==> config.mk <==
export PLATFORM = asap7
export DESIGN_NAME = subtrator_serial_ctrl_flat
export DESIGN_NICKNAME = d
export VERILOG_FILES = /design/src/rtl/subtrator_serial_ctrl_pkg.sv /design/src/rtl/subtrator_serial_ctrl_if.sv /design/src/rtl/meio_subtrator.sv /design/src/rtl/subtrator_completo.sv /design/src/rtl/subtrator_serial_ctrl.sv /design/src/flat_wrapper.sv
export SDC_FILE = /design/constraint.sdc
export NUM_CORES = 1
export LEC_CHECK = 0
export ABC_AREA = 1
export BUFFER_PORTS_ARGS = -buffer_cell BUFx2_ASAP7_75t_R
export CAP_MARGIN = 40
export CORE_AREA = 1.5 1.5 8 11.4
export CORNER = BC
export CTS_BUF_LIST = BUFx4_ASAP7_75t_R BUFx8_ASAP7_75t_R
export CTS_CLUSTER_DIAMETER = 30
export CTS_CLUSTER_SIZE = 16
export DETAILED_ROUTE_END_ITERATION = 7
export DIE_AREA = 0 0 9.5 12.9
export PLACE_DENSITY = 0.74
export RECOVER_POWER = 50
export SLEW_MARGIN = 25
export SYNTH_ARGS = -nofsm -noshare
export SYNTH_HDL_FRONTEND = slang
export SYNTH_SLANG_ARGS = --single-unit
export TNS_END_PERCENT = 50
==> constraint.sdc <==
# times in ps, capacitances in fF
create_clock -name clk -period 152 [get_ports clk]
set_clock_uncertainty 15 [all_clocks]
set_input_delay 22.8 -clock clk [delete_from_list [all_inputs] [get_ports clk]]
set_output_delay 22.8 -clock clk [all_outputs]
set_load 2 [all_outputs]
==> src/rtl/subtrator_serial_ctrl_pkg.sv <==
// Shared definitions for the serial subtractor family: FSM encodings and default width.
package subtrator_serial_ctrl_pkg;
  localparam int WIDTH_DEF = 8;

  typedef enum logic [1:0] {
    IDLE = 2'd0,
    RUN  = 2'd1,
    DONE = 2'd2
  } state_t;

  // Bit-counter width able to hold the value WIDTH itself.
  function automatic int cnt_bits(input int width);
    return $clog2(width + 1);
  endfunction
endpackage

==> src/rtl/subtrator_serial_ctrl_if.sv <==
// Request/result bundle of the serial subtractor; master issues operands, slave returns A-B.
interface subtrator_serial_ctrl_if #(parameter int WIDTH = 8);
  logic             start;
  logic [WIDTH-1:0] a;
  logic [WIDTH-1:0] b;
  logic             ready;
  logic             busy;
  logic             done;
  logic [WIDTH-1:0] diff;
  logic             borrow_out;
  logic             zero;

  modport master (
    output start, a, b,
    input  ready, busy, done, diff, borrow_out, zero
  );

  modport slave (
    input  start, a, b,
    output ready, busy, done, diff, borrow_out, zero
  );
endinterface

==> src/rtl/meio_subtrator.sv <==
// Half subtractor: d = x - y, bo set when y > x.
module meio_subtrator (
  input  logic x,
  input  logic y,
  output logic d,
  output logic bo
);
  assign d  = x ^ y;
  assign bo = ~x & y;
endmodule

==> src/rtl/subtrator_completo.sv <==
// One-bit full subtractor built from two half subtractors and an OR of their borrows.
module subtrator_completo (
  input  logic a,
  input  logic b,
  input  logic bin,
  output logic d,
  output logic bout
);
  logic d1, b1, b2;

  meio_subtrator u_h1 (.x(a),  .y(b),   .d(d1), .bo(b1));
  meio_subtrator u_h2 (.x(d1), .y(bin), .d(d),  .bo(b2));

  assign bout = b1 | b2;
endmodule

==> src/rtl/subtrator_serial_ctrl.sv <==
// Bit-serial A-B: one bit per RUN cycle LSB-first, result published only when the last bit lands.
module subtrator_serial_ctrl
  import subtrator_serial_ctrl_pkg::*;
#(
  parameter int WIDTH = WIDTH_DEF
) (
  input logic                    clk,
  input logic                    rst_n,
  subtrator_serial_ctrl_if.slave bus
);
  localparam int              CNT_W = cnt_bits(WIDTH);
  localparam logic [CNT_W-1:0] LAST = CNT_W'(WIDTH - 1);
  localparam logic [CNT_W-1:0] ONE  = CNT_W'(1);

  state_t           state, state_nxt;
  logic [WIDTH-1:0] a_sr, b_sr, res_sr, res_nxt;
  logic [WIDTH-1:0] diff_q;
  logic [CNT_W-1:0] cnt;
  logic             bor, bor_nxt, d_bit;
  logic             borrow_q, zero_q;
  logic             accept, last;

  assign accept = (state == IDLE) && bus.start;
  assign last   = (state == RUN) && (cnt == LAST);

  subtrator_completo u_cell (
    .a   (a_sr[0]),
    .b   (b_sr[0]),
    .bin (bor),
    .d   (d_bit),
    .bout(bor_nxt)
  );

  assign res_nxt = {d_bit, res_sr[WIDTH-1:1]};

  always_comb begin
    state_nxt = state;
    case (state)
      IDLE:    if (bus.start) state_nxt = RUN;
      RUN:     if (last)      state_nxt = DONE;
      DONE:    state_nxt = IDLE;
      default: state_nxt = IDLE;
    endcase
  end

  always_ff @(posedge clk or negedge rst_n) begin
    if (!rst_n) state <= IDLE;
    else        state <= state_nxt;
  end

  // The partial result lives only in res_sr; diff_q is the architectural output.
  always_ff @(posedge clk or negedge rst_n) begin
    if (!rst_n) begin
      a_sr     <= '0;
      b_sr     <= '0;
      res_sr   <= '0;
      bor      <= 1'b0;
      cnt      <= '0;
      diff_q   <= '0;
      borrow_q <= 1'b0;
      zero_q   <= 1'b0;
    end else if (accept) begin
      a_sr   <= bus.a;
      b_sr   <= bus.b;
      res_sr <= '0;
      bor    <= 1'b0;
      cnt    <= '0;
    end else if (state == RUN) begin
      a_sr   <= a_sr >> 1;
      b_sr   <= b_sr >> 1;
      res_sr <= res_nxt;
      bor    <= bor_nxt;
      cnt    <= cnt + ONE;
      if (last) begin
        diff_q   <= res_nxt;
        borrow_q <= bor_nxt;
        zero_q   <= (res_nxt == '0) && !bor_nxt;
      end
    end
  end

  assign bus.ready      = (state == IDLE);
  assign bus.busy       = (state == RUN);
  assign bus.done       = (state == DONE);
  assign bus.diff       = diff_q;
  assign bus.borrow_out = borrow_q;
  assign bus.zero       = zero_q;
endmodule

==> src/flat_wrapper.sv <==
// flat-port wrapper written by rule: the top's interface ports become plain ports
module subtrator_serial_ctrl_flat import subtrator_serial_ctrl_pkg::*;
#(
  parameter int WIDTH = WIDTH_DEF
)
  (clk, rst_n, bus_start, bus_a, bus_b, bus_ready, bus_busy, bus_done, bus_diff, bus_borrow_out, bus_zero);
  subtrator_serial_ctrl_if #(.WIDTH(WIDTH)) bus_i ();
  input logic clk;
  input logic rst_n;
  input wire logic [$bits(bus_i.start)-1:0] bus_start;
  input wire logic [$bits(bus_i.a)-1:0] bus_a;
  input wire logic [$bits(bus_i.b)-1:0] bus_b;
  output wire logic [$bits(bus_i.ready)-1:0] bus_ready;
  output wire logic [$bits(bus_i.busy)-1:0] bus_busy;
  output wire logic [$bits(bus_i.done)-1:0] bus_done;
  output wire logic [$bits(bus_i.diff)-1:0] bus_diff;
  output wire logic [$bits(bus_i.borrow_out)-1:0] bus_borrow_out;
  output wire logic [$bits(bus_i.zero)-1:0] bus_zero;
  assign bus_i.start = bus_start;
  assign bus_i.a = bus_a;
  assign bus_i.b = bus_b;
  assign bus_ready = bus_i.ready;
  assign bus_busy = bus_i.busy;
  assign bus_done = bus_i.done;
  assign bus_diff = bus_i.diff;
  assign bus_borrow_out = bus_i.borrow_out;
  assign bus_zero = bus_i.zero;
  subtrator_serial_ctrl #(.WIDTH(WIDTH)) u_core (.clk(clk), .rst_n(rst_n), .bus(bus_i));
endmodule
==> Word level (Yosys, flattened, before mapping) <==
Cells that the tools add are included.
{ "classes": {"add_sub_neg": 1, "eq_ne": 5, "n_mux": 13, "n_bitwise": 8, "reduce_logical": 9} }
{ "ops": {"columns": ["op", "count"], "rows": [
  ["$mux 8", 6],
  ["$logic_not 8->1", 1],
  ["$mux 4", 2],
  ["$add 4x1->4 const B", 1],
  ["$eq 4x3->1 const B", 1],
  ["$mux 2", 2],
  ["$pmux 2 s2", 1],
  ["$logic_and 1x1->1", 3],
  ["$not 1->1", 3],
  ["$reduce_and 3->1", 1],
  ["$and 1x1->1", 2],
  ["$eq 2x1->1 const B", 1],
  ["$eq 2x2->1 const B", 1],
  ["$logic_not 2->1", 1],
  ["$mux 1", 2],
  ["$ne 2x1->1 const B", 1],
  ["$ne 2x2->1 const B", 1],
  ["$reduce_and 2->1", 1],
  ["$reduce_bool 2->1", 1],
  ["$xor 1x1->1", 2],
  ["$logic_not 1->1", 1],
  ["$or 1x1->1", 1]
]} }
{ "word_totals": {"ff_bits": 41} }

==> Logic depth before layout (Yosys ltp) <==
Gate-level depths: netlist of run 1.
{ "depth": {"word_depth": 6, "mapped_depth": 6} }

==> Cells and area by module <==
From an unflattened synthesis of run 1, not the netlist that was laid out.
{ "unflattened": {"hier_cells": 212, "hier_area_um2": 31.872} }
{ "modules_own_cells": {"columns": ["module", "n_inst", "cells_per_inst", "area_each_um2", "seq_area_each_um2"], "rows": [
  ["subtrator_serial_ctrl", 1, 203, 30.997, 15.163],
  ["meio_subtrator", 2, 3, 0.306, 0.000],
  ["subtrator_completo", 1, 3, 0.262, 0.000]
]} }

==> Worst setup path after synthesis of run 1 <==
Ideal clock, no wire load.
{ "synth_path": {"kind": "register to register", "startpoint": "register u_core.b_sr[0]", "endpoint": "register u_core.zero_q, in the netlist u_core.bus.zero", "arrival_ps": 142.2, "required_ps": 121.6, "setup_slack_ps": -20.6, "path_stages_with_launch": 6, "synth_period_minus_slack_ps": 172.6, "cell_sequence": "DFFASRHQNx1 > INVx1 > FAx1 > NOR2x1 > NAND3x1 > OAI21x1"} }
{ "synth_lines": {"columns": ["item", "line", "text"], "rows": [
  ["start: declaration", "subtrator_serial_ctrl.sv:16", "logic [WIDTH-1:0] a_sr, b_sr, res_sr, res_nxt;"],
  ["start signal: assignment", "subtrator_serial_ctrl.sv:64", "b_sr <= bus.b;"],
  ["start signal: assignment", "subtrator_serial_ctrl.sv:70", "b_sr <= b_sr >> 1;"],
  ["$xor 1x1->1 (2 in a row)", "meio_subtrator.sv:8", "assign d = x ^ y;"],
  ["net u_core.d_bit", "subtrator_serial_ctrl.sv:19", "logic bor, bor_nxt, d_bit;"],
  ["$logic_not 8->1", "subtrator_serial_ctrl.sv:77", "zero_q <= (res_nxt == '0) && !bor_nxt;"],
  ["$logic_and 1x1->1", "subtrator_serial_ctrl.sv:77", null],
  ["end signal: assignment", "subtrator_serial_ctrl.sv:77", null],
  ["end: declaration", "subtrator_serial_ctrl.sv:20", "logic borrow_q, zero_q;"]
]} }
The timed path passes the listed nets, and every way through them passes these cells.
A chain may end at the register's enable or synchronous reset.

==> Worst setup path after layout of run 1 <==
{ "layout_path": {"startpoint": "register u_core.state[0]", "endpoint": "output bus_done"} }
{ "layout_between": {"elab_chain_cells": 1} }
{ "layout_lines": {"columns": ["item", "line", "text"], "rows": [
  ["start: declaration", "subtrator_serial_ctrl.sv:15", "state_t state, state_nxt;"],
  ["start signal: assignment", "subtrator_serial_ctrl.sv:48", "else state <= state_nxt;"],
  ["$eq 2x2->1", "subtrator_serial_ctrl.sv:84", "assign bus.done = (state == DONE);"],
  ["end: declaration", "flat_wrapper.sv:15", "output wire logic [$bits(bus_i.done)-1:0] bus_done;"]
]} }
Every way passes these cells.

==> reports/results.ini, run 1 <==
[synth]
synth_area_leaders = DFFASRHQNx1 (50%), NAND2x1 (13%), OAI21x1 (6.9%), NAND3x1 (6.8%), INVx1 (5.6%)
post-synth-top-count-cell = NAND2x1
synthTopCellsByCount = NAND2x1 (45), DFFASRHQNx1 (40), INVx1 (39), OAI21x1 (18), NAND3x1 (13)
synthCells = 203
synth.yosys.seq_area_share_pct = 49.5
synth_cell_types = 26
postSynth.asyncResetShare_pct = 100
yosys.area.top_type = DFFASRHQNx1
synth_area_um2 = 30.6
ys_ff_latch = 40
yosys_warnings = 1
ys.flop_type = DFFASRHQNx1
synth_top_area_share_pct = 49.5
syn_avg_cell_area_um2 = 0.151

[timing]
grt_setup_unrepaired = yes
finalSetupTns_ps = -830
slew_headroom_pct = 81.3
whs_ps = 0.905
finalHoldViolCount = 0
setup_viol = 43
clock.fmax_mhz = 5440
slew_violations = 0
worst_slew_pin_slew_ps = 59.9
min_period_ps = 184
final.period_utilization_pct = 121
layout_setup_ws_ps = -31.8

[cells_and_area]
n_fill_cell = 284
syn2layout_area_growth_pct = 48.1
final_area_um2 = 45.3
multi_input_area_um2 = 13.9
nets = 371
seq_area_um2 = 15.2
n_antenna_cell = 0
drive_gt1_share_pct = 45.5
finalNonFillerCells = 424

[setup_path]
reg2regPathDepth = 7
critPathRequiredTime_ps = 114
worstReg2RegStart = u_core.state[0]
r2r_slack_ps = -28
crit_arrival_ps = 146
cp-start-kind = flip-flop
r2r-end = u_core.b_sr[3]
endpoint_kind = primary output
criticalPathCategory = flip-flop to primary output
worstPathMaxFanout = 2

[global_route]
grt_usage_pct = 6.66
busiest_layer = M3
m2_usage_pct = 12.1
grt_pass1_wl_mm = 1.05
grtUsagem3_pct = 15.7
grt_max_degree = 19
use_m4_pct = 2.59
overflow = 0
grt_pass1_vias = 2308

[drt]
viasPerCell = 5.19
antenna_left = 0
post-route-drc-count = 0
dr.pass1.iters = 4
postRouteWirelength_um = 620
drtIter0Drc = 11
vias = 2201
wl_per_cell_um = 1.46

[power_and_ir_drop]
p_seq_share_pct = 29.7
power_frac_comb_pct = 59.6
p_leak_nw = 23.6
swShare_pct = 41.6
ir_worst_vdd_uv = 11400
power_mw = 2.30
p_per_area_nw_per_um2 = 50700
clockPowerShare_pct = 10.7
p_switching_mw = 0.956
p_int_mw = 1.34

[placement]
port_buffers = 31
placed_cells = 360
dpl_cell_area_um2 = 38.7
place_hpwl_um = 423
gp_congestion = 0.515

[hold_path]
holdPathStages = 5
hold_start = bus_a[0]
min_to = u_core.a_sr[0]
min_path_type = input port to flip-flop

[floorplan]
design.core.area_um2 = 63.0
ios = 32
die_x_um = 9.50
start_util_pct = 48.6
num_rows = 36
dieArea_um2 = 123
die_y_um = 12.9

[clock_tree]
cts_tree = done
clk_latency_ps = 42
numCtsBuffers = 5
clkSinkCount = 40
clock_path_buffers = 2
cts.clk_slew.worst_paths_ps = 18
root_buffer = BUFx4
htreeDepth = 2

[outcome]
status = finished with violations
violations = negative setup slack

[flow_run]
cap_violations = 0

[state kept, by name, summed over array words and instances (netlist names)]
| register | flops |
|---|---|
| u_core.state | 2 |
| u_core.bus.diff | 8 |
| u_core.cnt | 4 |
| u_core.a_sr | 8 |
| u_core.res_sr | 7 |
| u_core.bus.zero | 1 |
| u_core.bus.borrow_out | 1 |
| u_core.b_sr | 8 |
| u_core.bor | 1 |
[metrics by stage]
step           worst slack (ps)  utilization (%)
2_1_floorplan             -17.8                -
3_3_place_gp              -24.0             61.5
3_5_place_dp              -26.3             61.5
4_1_cts                   -31.2             70.8
5_1_grt                   -36.9             71.9
6_report                  -31.8             71.9
[cells by family after synthesis]
family	after synthesis	share of synthesized area (%)
xor+xnor	1	0.524
other cells	1	0.143
buf+inv	50	9.05
flops	40	49.5
simple gates	72	24.9
compound gates	38	15.2
fa+ha+maj	1	0.667
[worst max-delay path by stage]
| stage | start | end | slack (ps) | cells after the start |
|---|---|---|---|---|
| detailed placement | u_core.b_sr[0] | u_core.bus.zero | -26 | 5 |
| global route | u_core.state[0] | bus_done | -37 | 5 |
| global placement | u_core.a_sr[0] | u_core.bus.zero | -24 | 4 |
| finish | u_core.state[0] | bus_done | -32 | 5 |
| CTS | u_core.state[0] | bus_done | -31 | 5 |
| floorplan | u_core.b_sr[0] | u_core.bus.zero | -18 | 5 |
[layout make-up]
cell class,instances,share of cell area (%)
clock inverter,2,0.257
clock buffer,6,1.51
sequential,40,33.5
tie,40,3.86
multi-input combinational,113,30.6
tap,72,4.63
inverter,41,4.41
timing repair buffer,110,21.2
[worst max-delay path, cell delays in order, from the launching register on]
cell and delay (ps):
DFFASRHQNx1 50, INVx3 10, BUFx6f 13, BUFx6f 11
NOR2x2 5, BUFx3 13
[power groups by stage]
| stage | combinational, mW | sequential, mW | clock (mW) |
|---|---|---|---|
| 3_3_place_gp | 1.08 | 0.688 | 0 |
| 4_1_cts | 1.31 | 0.680 | 0.245 |
| 3_5_place_dp | 1.09 | 0.693 | 0 |
| 6_report | 1.37 | 0.682 | 0.245 |
| 5_1_grt | 1.43 | 0.691 | 0.257 |
| 2_1_floorplan | 0.823 | 0.688 | 0 |
[per-layer routing]
layer	wire length (um)	share of wire [%]
M2	187	30
M3	367	59
M4	52	8.4
M5	13	2.1
M6	0	0
M7	0	0
[placed cells by master, fill, tap and decap left out, types with 3 or more instances in the layout]
cell type	n
BUFx2	64
DFFASRHQNx1	40
TIEHIx1	40
INVx1	32
NAND2x1	32
BUFx3	32
OAI21x1	18
NAND2x2	15
NAND3x1	13
BUFx6f	13
INVx2	9
AO22x2	8
BUFx4	5
NOR2x2	4
AOI21x1	4
NOR2x1	3
AOI22x1	3
AO22x1	3
[timing repair]
action                                  in CTS  in global routing
hold buffers                                40                  0
hold endpoints to repair                    34                  0
endpoints found under the setup margin      39                 50
gates resized for setup                     29                 24
pin swaps                                    6                  9
setup buffers                                9                  3
gates cloned                                 4                  1
(Power assumes the default switching activity.)
==> run 2, diff against run 1 <==
--- a/config.mk
+++ b/config.mk
@@ -5,19 +5,18 @@
 export SDC_FILE = /design/constraint.sdc
 export NUM_CORES = 1
 export LEC_CHECK = 0
-export ABC_AREA = 1
 export BUFFER_PORTS_ARGS = -buffer_cell BUFx2_ASAP7_75t_R
 export CAP_MARGIN = 40
-export CORE_AREA = 1.5 1.5 8 11.4
+export CORE_AREA = 1.5 1.5 7.7 10.9
 export CORNER = BC
 export CTS_BUF_LIST = BUFx4_ASAP7_75t_R BUFx8_ASAP7_75t_R
 export CTS_CLUSTER_DIAMETER = 30
 export CTS_CLUSTER_SIZE = 16
 export DETAILED_ROUTE_END_ITERATION = 7
-export DIE_AREA = 0 0 9.5 12.9
-export PLACE_DENSITY = 0.74
+export DIE_AREA = 0 0 9.2 12.4
+export PLACE_DENSITY = 0.73
 export RECOVER_POWER = 50
-export SLEW_MARGIN = 25
+export REMOVE_ABC_BUFFERS = 1
 export SYNTH_ARGS = -nofsm -noshare
 export SYNTH_HDL_FRONTEND = slang
 export SYNTH_SLANG_ARGS = --single-unit
==> reports/results.ini, run 2 <==
[cells_and_area]
syn2layout_area_growth_pct = 46.6
n_fill_cell = 293
n_antenna_cell = 0
nets = 329
drive_gt1_share_pct = 46.8
final_common_cell = BUFx2
final_cell_mix = BUFx2 (55), INVx1 (40), DFFASRHQNx1 (40), TIEHIx1 (40), BUFx3 (25)
final_area_um2 = 39.8
final_util_pct = 70.5

[synth]
synth_top_area_share_pct = 55.8
synth_cell_types = 27
synthCells = 175
yosys_warnings = 1
postSynth.asyncResetShare_pct = 100
synth_area_leaders = DFFASRHQNx1 (56%), OA222x2 (9.0%), INVx1 (7.2%), OAI21x1 (4.7%), OA21x2 (4.1%)
post-synth-top-count-cell = INVx1
yosys.area.top_type = DFFASRHQNx1
ys.flop_type = DFFASRHQNx1
ys_ff_latch = 40
synth.yosys.seq_area_share_pct = 55.8
synthTopCellsByCount = INVx1 (45), DFFASRHQNx1 (40), OA222x2 (14), OA21x2 (11), OAI21x1 (11)
syn_avg_cell_area_um2 = 0.155
synth_area_um2 = 27.2

[drt]
postRouteWirelength_um = 554
viasPerCell = 5.37
drtIter0Drc = 62
top_layer = M5
wl_per_cell_um = 1.47
dr.pass1.iters = 3
wl_m3_um = 315
post-route-drc-count = 0
antenna_left = 0
m4_length_um = 37
vias = 2030
drt-m2-wl_um = 184

[clock_tree]
htreeDepth = 2
numCtsBuffers = 5
clock_path_buffers = 2
cts.clk_slew.worst_paths_ps = 18
clkSinkCount = 40
clk_latency_ps = 42
root_buffer = BUFx4
cts_tree = done

[setup_path]
r2r_slack_ps = -48
max_stage_delay_ps = 44
criticalPathCategory = flip-flop to flip-flop
worstPathMaxFanout = 2
crit_arrival_ps = 213
worstReg2RegStart = u_core.bor
crit_top_cell = INVx1
r2r-end = u_core.bus.zero
cp-start-kind = flip-flop
worstPathCellList = INVx1, FAx1, INVx1, AND3x1, AND5x1, AO21x2
crit_family = simple AND/OR/NAND/NOR gates
path_buf_inv = 2
endpoint_kind = flip-flop
reg2regPathDepth = 6
cp_slowest_cell = DFFASRHQNx1
critPathRequiredTime_ps = 165

[hold_path]
min_path_type = input port to flip-flop
hold_start = bus_b[5]
holdPathStages = 5
min_to = u_core.b_sr[5]

[timing]
worst_slew_pin_slew_ps = 72.7
grt_setup_unrepaired = yes
final.period_utilization_pct = 131
min_period_ps = 200
setup_viol = 43
clock.fmax_mhz = 5010
slew_headroom_pct = 77.3
finalHoldViolCount = 0
layout_setup_ws_ps = -47.6
slew_violations = 0

[placement]
dpl_cell_area_um2 = 34.8
place_hpwl_um = 368
gp_congestion = 0.511
port_buffers = 31

[floorplan]
dieArea_um2 = 114
die_y_um = 12.4
die_x_um = 9.20
ios = 32
num_rows = 34
design.core.area_um2 = 56.5
start_util_pct = 48.1

[power_and_ir_drop]
ir_worst_vdd_uv = 10700
p_per_area_nw_per_um2 = 53500
p_leak_nw = 20.2

[global_route]
overflow = 0
grt_max_degree = 23
grt_pass1_wl_um = 893
grt_pass1_vias = 2035
grt_usage_pct = 5.90

[outcome]
status = finished with violations
violations = negative setup slack

[flow_run]
cap_violations = 0

[run 2: logic make-up after synthesis]
| group | Yosys count | share of synthesized area, % |
|---|---|---|
| buffers and inverters | 56 | 10.9 |
| AO/OA/AOI/OAI | 44 | 21.0 |
| flip-flops | 40 | 55.8 |
| AND/OR/NAND/NOR | 33 | 11.4 |
| adder cells (fa/ha/maj) | 1 | 0.751 |
| other | 1 | 0.161 |
[run 2: worst min-delay path, cell delays in order]
cell	delay, ps
BUFx2	10
BUFx2	12
INVx1	5
OA222x2	16
INVx1	5
[run 2: area by class of cell]
class | instances | area [um2] | share of cell area (%)
multi-input combinational | 79 | 9.35 | 23.5
sequential | 40 | 15.2 | 38.1
tie | 40 | 1.75 | 4.39
inverter | 48 | 2.30 | 5.78
tap | 68 | 1.98 | 4.98
timing repair buffer | 95 | 8.35 | 21.0
clock inverter | 1 | 0.0729 | 0.183
clock buffer | 7 | 0.860 | 2.16
[run 2: how the worst max path moves through the flow]
stage	slack, ps	from	endpoint	cells after the start
6_report	-48	u_core.bor	u_core.bus.zero	6
4_1_cts	-48	u_core.b_sr[0]	u_core.bus.zero	6
3_3_place_gp	-41	u_core.b_sr[0]	u_core.bus.zero	6
3_5_place_dp	-45	u_core.b_sr[0]	u_core.bus.zero	6
2_1_floorplan	-63	u_core.state[0]	u_core.bus.zero	6
5_1_grt	-54	u_core.bor	u_core.bus.zero	6
[run 2: what timing repair did]
item / in CTS / in global routing
pin swaps: 20 / 12
hold endpoints to repair: 34 / 1
hold buffers: 25 / 1
gates cloned: 3 / 1
endpoints found under the setup margin: 42 / 43
resized for setup: 25 / 14
setup buffers: 4 / 6
[run 2: where the power goes]
part	internal [mW]	total, mW	switching (mW)
Clock	0.141	0.273	0.131
Combinational	0.602	1.12	0.523
Sequential	0.629	0.734	0.105
[run 2: metal layers]
| metal | GRT usage, % | vias to the layer above |
|---|---|---|
| M2 | 11.2 | 1118 |
| M7 | 0 | - |
| M6 | 0 | 0 |
| M5 | 1.59 | 0 |
| M4 | 2.03 | 16 |
| M3 | 13.7 | 93 |
| M1 | - | 803 |
[run 2: metrics by stage]
stage                     TNS, ps  cells  power [mW]  hold slack [ps]  setup slack [ps]
after global routing        -1101    378        2.21            0.483             -54.3
after CTS                    -799    371        2.08            0.119             -47.6
after floorplan             -1590    206        1.39            -9.10             -63.3
final                        -982    378        2.13            0.227             -47.6
after global placement       -627    331        1.71             17.0             -41.3
after detailed placement     -640    331        1.72             16.9             -45.1
